[config.mk]
export PLATFORM = asap7
export DESIGN_NAME = data_memory_block_flat
export DESIGN_NICKNAME = d
export VERILOG_FILES = /design/src/rtl/mem_pkg.sv /design/src/rtl/data_memory_block_if.sv /design/src/rtl/mem_block_array.sv /design/src/rtl/data_memory_block.sv /design/src/flat_wrapper.sv
export SDC_FILE = /design/constraint.sdc
export NUM_CORES = 2
export LEC_CHECK = 0
export BUFFER_PORTS_ARGS = -buffer_cell BUFx3_ASAP7_75t_R
export CORE_MARGIN = 1
export CORE_UTILIZATION = 63
export CORNER = TC
export CTS_CLUSTER_SIZE = 16
export DETAILED_ROUTE_END_ITERATION = 12
export GPL_ROUTABILITY_DRIVEN = 0
export GPL_TIMING_DRIVEN = 0
export PLACE_DENSITY_LB_ADDON = 0.25
export SKIP_CTS_REPAIR_TIMING = 1
export SYNTH_ARGS = -nofsm -noshare
export SYNTH_HDL_FRONTEND = slang
export SYNTH_SLANG_ARGS = --single-unit
[constraint.sdc]
# times in ps, capacitances in fF
create_clock -name CLOCK -period 430 [get_ports CLOCK]
set_clock_uncertainty 20 [all_clocks]
set_input_delay 21.5 -clock CLOCK [delete_from_list [all_inputs] [get_ports CLOCK]]
set_output_delay 21.5 -clock CLOCK [all_outputs]
set_load 1 [all_outputs]
[src/rtl/mem_pkg.sv]
// Shared widths, FSM state encoding and counter width for the data memory
// and the direct-mapped cache that sits in front of it.
package mem_pkg;

   localparam int ADDR_W_DEF = 6;
   localparam int DATA_W_DEF = 32;
   localparam int CNT_W      = 4;

   typedef logic [1:0] state_t;

   localparam state_t ST_IDLE = 2'b00;
   localparam state_t ST_BUSY = 2'b01;
   localparam state_t ST_DONE = 2'b10;

endpackage

[src/rtl/data_memory_block_if.sv]
// Cache <-> main-memory block bus: level request, block address/data and
// the BUSYWAIT stall handshake.
interface data_memory_block_if
   import mem_pkg::*;
#(
   parameter int ADDR_W = ADDR_W_DEF,
   parameter int DATA_W = DATA_W_DEF
);

   logic              READ;
   logic              WRITE;
   logic [ADDR_W-1:0] ADDRESS;
   logic [DATA_W-1:0] WRITEDATA;
   logic [DATA_W-1:0] READDATA;
   logic              BUSYWAIT;

   modport master (output READ, WRITE, ADDRESS, WRITEDATA, input READDATA, BUSYWAIT);
   modport slave  (input READ, WRITE, ADDRESS, WRITEDATA, output READDATA, BUSYWAIT);

endinterface

[src/rtl/mem_block_array.sv]
// Synchronous single-port block array with a registered read port.
module mem_block_array
   import mem_pkg::*;
#(
   parameter int ADDR_W = ADDR_W_DEF,
   parameter int DATA_W = DATA_W_DEF
) (
   input  logic              clk_i,
   input  logic              wr_en_i,
   input  logic              rd_en_i,
   input  logic [ADDR_W-1:0] addr_i,
   input  logic [DATA_W-1:0] wdata_i,
   output logic [DATA_W-1:0] rdata_o
);

   logic [DATA_W-1:0] mem_q [2**ADDR_W];
   logic [DATA_W-1:0] rdata_q;

   // NOTE: storage and its read register carry no reset, so contents survive
   // a system reset and the array maps onto plain RAM macros.
   always_ff @(posedge clk_i) begin
      if (wr_en_i) mem_q[addr_i] <= wdata_i;
      if (rd_en_i) rdata_q <= mem_q[addr_i];
   end

   assign rdata_o = rdata_q;

endmodule

[src/rtl/data_memory_block.sv]
// Main data memory behind the data cache: fixed-latency block read/write
// with a level-sensitive BUSYWAIT stall.
module data_memory_block
   import mem_pkg::*;
#(
   parameter int ADDR_W  = ADDR_W_DEF,
   parameter int DATA_W  = DATA_W_DEF,
   parameter int LATENCY = 5
) (
   input logic                CLOCK,
   input logic                RESET,
   data_memory_block_if.slave bus
);

   localparam logic [CNT_W-1:0] LAST_CNT = CNT_W'(LATENCY - 1);

   state_t            state_q, state_d;
   logic [CNT_W-1:0]  cnt_q, cnt_d;
   logic [ADDR_W-1:0] lat_addr_q, lat_addr_d;
   logic [DATA_W-1:0] lat_data_q, lat_data_d;
   logic              lat_wr_q, lat_wr_d;
   logic              rd_seen_q, rd_seen_d;

   logic              req;
   logic              acc_en;
   logic              acc_wr;
   logic [ADDR_W-1:0] acc_addr;
   logic [DATA_W-1:0] acc_data;
   logic [DATA_W-1:0] arr_rdata;

   assign req = bus.READ | bus.WRITE;

   // NOTE: every signal assigned here gets a default first so no latch is inferred.
   always_comb begin
      state_d    = state_q;
      cnt_d      = cnt_q;
      lat_addr_d = lat_addr_q;
      lat_data_d = lat_data_q;
      lat_wr_d   = lat_wr_q;
      acc_en     = 1'b0;
      acc_wr     = lat_wr_q;
      acc_addr   = lat_addr_q;
      acc_data   = lat_data_q;
      case (state_q)
         ST_IDLE: begin
            if (req) begin
               lat_addr_d = bus.ADDRESS;
               lat_data_d = bus.WRITEDATA;
               lat_wr_d   = bus.WRITE;
               cnt_d      = CNT_W'(1);
               if (LATENCY == 1) begin
                  // Single-cycle build performs the access at the capture edge.
                  acc_en   = 1'b1;
                  acc_wr   = bus.WRITE;
                  acc_addr = bus.ADDRESS;
                  acc_data = bus.WRITEDATA;
                  state_d  = ST_DONE;
               end else begin
                  state_d  = ST_BUSY;
               end
            end
         end
         ST_BUSY: begin
            cnt_d = cnt_q + CNT_W'(1);
            if (cnt_q == LAST_CNT) begin
               acc_en  = 1'b1;
               state_d = ST_DONE;
            end
         end
         ST_DONE: state_d = ST_IDLE;
         default: state_d = ST_IDLE;
      endcase
   end

   assign rd_seen_d = rd_seen_q | (acc_en & ~acc_wr);

   always_ff @(posedge CLOCK or posedge RESET) begin
      if (RESET) begin
         state_q    <= ST_IDLE;
         cnt_q      <= '0;
         lat_addr_q <= '0;
         lat_data_q <= '0;
         lat_wr_q   <= 1'b0;
         rd_seen_q  <= 1'b0;
      end else begin
         state_q    <= state_d;
         cnt_q      <= cnt_d;
         lat_addr_q <= lat_addr_d;
         lat_data_q <= lat_data_d;
         lat_wr_q   <= lat_wr_d;
         rd_seen_q  <= rd_seen_d;
      end
   end

   mem_block_array #(
      .ADDR_W (ADDR_W),
      .DATA_W (DATA_W)
   ) u_array (
      .clk_i   (CLOCK),
      .wr_en_i (acc_en & acc_wr),
      .rd_en_i (acc_en & ~acc_wr),
      .addr_i  (acc_addr),
      .wdata_i (acc_data),
      .rdata_o (arr_rdata)
   );

   // The array's read register has no reset; READDATA reads zero until the
   // first read after reset lands.
   assign bus.READDATA = rd_seen_q ? arr_rdata : '0;
   assign bus.BUSYWAIT = ~RESET & (((state_q == ST_IDLE) & req) | (state_q == ST_BUSY));

endmodule

[src/flat_wrapper.sv]
// flat-port wrapper written by rule: the top's interface ports become plain ports
module data_memory_block_flat import mem_pkg::*;
#(
   parameter int ADDR_W  = ADDR_W_DEF,
   parameter int DATA_W  = DATA_W_DEF,
   parameter int LATENCY = 5
)
  (CLOCK, RESET, bus_READ, bus_WRITE, bus_ADDRESS, bus_WRITEDATA, bus_READDATA, bus_BUSYWAIT);
  data_memory_block_if #(.ADDR_W(ADDR_W), .DATA_W(DATA_W)) bus_i ();
  input logic CLOCK;
  input logic RESET;
  input wire logic [$bits(bus_i.READ)-1:0] bus_READ;
  input wire logic [$bits(bus_i.WRITE)-1:0] bus_WRITE;
  input wire logic [$bits(bus_i.ADDRESS)-1:0] bus_ADDRESS;
  input wire logic [$bits(bus_i.WRITEDATA)-1:0] bus_WRITEDATA;
  output wire logic [$bits(bus_i.READDATA)-1:0] bus_READDATA;
  output wire logic [$bits(bus_i.BUSYWAIT)-1:0] bus_BUSYWAIT;
  assign bus_i.READ = bus_READ;
  assign bus_i.WRITE = bus_WRITE;
  assign bus_i.ADDRESS = bus_ADDRESS;
  assign bus_i.WRITEDATA = bus_WRITEDATA;
  assign bus_READDATA = bus_i.READDATA;
  assign bus_BUSYWAIT = bus_i.BUSYWAIT;
  data_memory_block #(.ADDR_W(ADDR_W), .DATA_W(DATA_W), .LATENCY(LATENCY)) u_core (.CLOCK(CLOCK), .RESET(RESET), .bus(bus_i));
endmodule
-- Word-level counts from Yosys, hierarchy flattened
Memory sizes are Yosys's and may differ from the RTL's. A register that Yosys moved wholly into a read port is not among the register bits.
Index checks and enable logic that the tools add are counted.
- add/subtract/negate cells: 1
- equal/unequal tests: 4
- multiplexer cells: 10
- bitwise gates (word level): 9
- reductions and logical operators: 5
- operators by type and width (cell ; number):
    $mux 32 ; 1
    $pmux 4 s2 ; 1
    $reduce_and 2->1 ; 3
    $add 4x1->4 const B ; 1
    $and 1x1->1 ; 4
    $eq 4x3->1 const B ; 1
    $mux 1 ; 4
    $mux 2 ; 2
    $mux 4 ; 1
    $ne 2x1->1 const B ; 2
    $pmux 2 s2 ; 1
    $or 1x1->1 ; 3
    $eq 2x1->1 const B ; 1
    $logic_not 2->1 ; 1
    $not 1->1 ; 2
    $reduce_bool 2->1 ; 1
- flip-flop bits (word level): 46
- bits in writable memories: 2048
- output and inout bits: 33
- word-level logic and storage cells: 36
- memories: 1
- memories (name ; depth ; width ; read ports ; clocked after Yosys merged registers in ; wr ports ; line ; source):
    u_core.u_array.mem_q ; 64 ; 32 ; 1 ; 1 ; 1 ; mem_block_array.sv:16 ; logic [DATA_W-1:0] mem_q [2**ADDR_W];

-- Logic depth before layout (Yosys ltp)
- word-level depth: 6
- gate-level depth with buffers: 9
- mapped depth without buffers: 6

-- By module
Synthesis repeated with hierarchy kept, for this count alone.
- cell total of the unflattened synthesis: 10262
- area total of the unflattened synthesis: 1384.065 um^2
- modules (own cells, without submodules) (module ; times used ; cells an instance ; area each (um^2)):
    mem_block_array ; 1 ; 10022 ; 1350.487
    data_memory_block ; 1 ; 240 ; 33.578

-- Worst setup path after synthesis
Ideal clock, no wire load.
- path kind: reg2reg
- start: register u_core.state_q[0]
- end: memory u_core.u_array.mem_q[28][0] (netlist bit)
- library setup time: 20.9 ps
- arrival: 307.9 ps
- setup slack: 81.3 ps
- stages on the path, launching flop included: 9
- path buffers: 3
- clock period less this slack: 348.7 ps
- cells stage by stage: DFFASRHQNx1 INVx1 AND5x2 AND4x1 BUFx3 BUFx3 NAND2x1 BUFx3 AOI21x1
- longest elaborated chain between the ends: 5
- ends and longest elaborated chain (element ; line ; source):
    start: declaration ; data_memory_block.sv:17 ; state_t state_q, state_d;
    start signal: assignment ; data_memory_block.sv:86 ; state_q <= state_d;
    $eq 2x1->1 ; data_memory_block.sv:44 ; case (state_q)
    $mux 1 ; data_memory_block.sv:44 ;
    $and 1x1->1 ; data_memory_block.sv:100 ; .wr_en_i (acc_en & acc_wr),
    $mux 1 ; mem_block_array.sv:22 ; if (wr_en_i) mem_q[addr_i] <= wdata_i;
    $mux 1 (not written as such) ; mem_block_array.sv:22 ;
    end: declaration ; mem_block_array.sv:16 ;
Every way passes these cells.

==> metrics.md <==
| Metric | Value |
|---|---|
| Status | `complete, but fails checks` |
| Failing checks | `setup timing` |
| Cells along the critical path | `BUFx6f > BUFx6f > BUFx6f > BUFx3 > OA211x2 > OR4x1 > AO222x2 > OA31x2` |
| Synth top cells by count | `DFFHQNx1, AND3x1, AOI21x1` |
| Overflow after GRT | `0` |
| 1st-iter DRT viols | `3470` |
| Crit Path Class | `reg2reg` |
| Initial Util | `between 60 and 70%` |
| Die area | `about 2500 sq um` |
| Via density per instance | `just under 10` |
| H-tree Lvls | `4` |
| HP Start | `bus_WRITEDATA[13]` |
| Diodes inserted | `0` |
| Pins over their slew limit | `0` |
| Global-route wire length before repair | `68700 um` |
| Reg-to-Reg End | `u_core.u_array.rdata_o[11]$_DFFE_PP_` |
| Die Wd | `50.3 um` |
| Count leader, synth | `DFFHQNx1` |
| Max-slew headroom | `43.6%` |
| PD cells | `14900 nW/um^2` |
| Routed wire length on M4 | `11200 um` |
| Post-route minimum period | `459 ps` |
| WHS Path Cells | `8` |
| Iteration count of the initial detailed-routing pass | `6` |
| Setup TNS Final | `-7262 ps` |
| I/O Buffers | `74` |
| CP top delay family | `buffers and inverters` |
| CORE AREA | `between 2000 and 2500 sq um` |
| Ys Warns | `1` |
| Clock buffer depth | `3` |
| Worst path most repeated cell | `BUFx6f` |
| Worst R2R Path Depth | `8` |
| Pre-CTS setup slack | `-68.7 ps` |
| DRC viols | `0` |
| Reg2reg start | `u_core.acc_addr[0]$_DFFE_PP0P_` |
| Min-delay worst type | `in2reg` |
| Synth area leader | `DFFHQNx1` |
| Synth Flop Type | `DFFHQNx1` |
| Clock root buffer | `BUFx16f` |
| Top Ports | `75` |
| Crit share post-route | `107%` |
| Mapped Area | `about 1500 sq um` |
| Nets | `11.8k` |
| Clock sink total | `2126` |
| Vias | `between 100k and 150k` |
| Placed insts | `~12k` |
| WL M2 | `13300 um` |
| Clk slew on worst S/H paths | `14 ps` |
| Worst slew pin tran | `180 ps` |
| Worst Path Buf+Inv | `4` |
| Later-pin clock latency in the skew report | `124 ps` |
| Max Freq | `approximately 2200 MHz` |
| WP data arrival | `around 550 ps` |
| Fraction of registers with async set/reset | `under 10%` |
| Fin. Hold Viols | `0` |
| Maximum resistive drop on vdd | `roughly 9500 uV` |
| Worst path slowest cell | `DFFASRHQNx1` |
| Biggest fanout along the worst timing path | `12` |
| Syn_area_per_cell | `0.132 sq um` |
| CTS buffer count | `150` |
| Die Height | `50.3 um` |
| Routed wire length | `51600 um` |
| Final core occ | `between 60% and 70%` |
| Vias in the first global route | `98.9k` |
| Critical path startpoint category | `flip-flop` |
| Gr usage total | `a little under a quarter` |
| Total power | `approximately 24 mW` |
| Reg2Reg Setup Slack | `-29 ps` |
| RSZ-0062 raised after global routing | `true` |
| Worst endpoint required time | `517 ps` |
| Fill cells | `about 11k` |
| Area Growth Syn to Fin | `7.92%` |
| Post-DP HPWL | `between 30000 and 40000 um` |
| Final setup margin | `-28.6 ps` |
| Yosys cell types | `33` |
| Area fraction of the dominant cell type after synthesis | `between 40% and 50%` |
| Cell Rows | `178` |
| Pin count of the biggest net entering global routing | `28` |
| Final setup vio count | `1025` |
| Final ANT Viol Nets | `0` |
| Lkg Pwr | `1550 nW` |
| Register area share after synthesis | `42.4%` |
| Fraction of layout cells with a size suffix above 1 | `25.2%` |
| Critical path capture point type | `flip-flop` |
| Post-route insts no fill | `around 12k` |
| Synth area leaders | `DFFHQNx1, AOI21x1, AND3x1` |
| Hold Crit Endpoint | `u_core.acc_data[13]$_DFFE_PP0P_` |
| Post-synthesis cell count | `between 10k and 15k` |
| Synth Register Bits | `2126` |
| MaxCap Viol Count | `0` |
| WL per Instance | `4.23 um` |
| Slowest stage delay, CP | `60 ps` |
| CTS tree | `done` |
| M3 Routed Length | `between 20000 and 25000 um` |
[logic make-up (layout without fill, tap and decap cells)]
group / Yosys count / after routing / synth area share, %
AND/OR/NAND/NOR: 4017 / 4017 / 24.1
AO/OA/AOI/OAI: 3113 / 3113 / 25.0
flip-flops: 2126 / 2126 / 42.4
buffers and inverters: 1919 / 2446 / 8.48
other: 1 / 46 / 0.00298
XOR/XNOR: 1 / 1 / 0.0109
[registers in the layout (all words and copies together) (netlist names)]
name	cells
u_core.u_array.mem_q	2048
u_core.acc_data	32
u_core.u_array.rdata_o	32
u_core.rd_seen_q	1
u_core.acc_wr	1
u_core.acc_addr	6
u_core.cnt_q	4
u_core.state_q	2
[worst min-delay path: stages]
cell    delay [ps]
BUFx2           15
BUFx2           17
BUFx2           18
BUFx3           16
BUFx2           17
BUFx2           18
OA21x2          23
BUFx2           17
[per-layer routing]
metal	share of wire [%]	global-route usage, %
M7	0.016	0
M6	0.65	0.234
M5	6.1	8.68
M4	22	14.9
M3	46	44.5
M2	26	46.0
[final cells by class]
cell class                 instances  area, sq um  area share, %
buffer                          1269         98.6           6.22
multi-input combinational       7131          722           45.5
clock inverter                     8         1.81          0.114
timing repair buffer             347         26.8           1.69
sequential                      2126          624           39.3
clock buffer                     172         69.7           4.39
inverter                         650         28.6           1.80
tap                              446         13.0          0.820
tie                               46         2.01          0.127
[cells in the final DEF, fill, tap and decap left out, drive strengths merged, types with 30 or more instances in the layout]
cell type	Yosys	layout
NOR2	36	36
AOI21	1927	1927
OA211	634	634
TIEHI	1	46
DFFHQN	2080	2080
NAND2	1628	1628
OA21	261	261
OR5	30	30
AND3	2022	2022
AO21	38	38
BUF	1269	1788
DFFASRHQN	46	46
OR3	219	219
INV	650	656
OR4	59	59
AO33	188	188
[how the worst max path moves through the flow]
| stage | start | end | slack [ps] | cells past startpoint |
|---|---|---|---|---|
| floorplan | u_core.state_q[0]$_DFFE_PP0P_ | u_core.u_array.mem_q[28][0]$_DFFE_PP_ | 81 | 8 |
| global placement | u_core.acc_addr[1]$_DFFE_PP0P_ | u_core.u_array.rdata_o[0]$_DFFE_PP_ | -68 | 8 |
| detailed placement | u_core.acc_addr[1]$_DFFE_PP0P_ | u_core.u_array.rdata_o[0]$_DFFE_PP_ | -69 | 8 |
| CTS | u_core.acc_addr[1]$_DFFE_PP0P_ | u_core.u_array.rdata_o[29]$_DFFE_PP_ | -79 | 8 |
| global route | u_core.acc_addr[0]$_DFFE_PP0P_ | u_core.u_array.rdata_o[3]$_DFFE_PP_ | -23 | 8 |
| finish | u_core.acc_addr[0]$_DFFE_PP0P_ | u_core.u_array.rdata_o[11]$_DFFE_PP_ | -29 | 8 |
[per-stage QoR]
step	hold WS [ps]	cell area, sq um
finish	5.42	1590
global route	0.191	1590
CTS	-126	1560
detailed placement	27.4	1490
global placement	27.3	1490
floorplan	11.6	1470
[report_power, final]
group	total [mW]	leakage, nW	internal [mW]	switching (mW)
clock network	5.90	115	3.69	2.21
logic	10.1	989	3.52	6.60
registers	7.62	450	7.07	0.550
(Power assumes the default switching activity.)
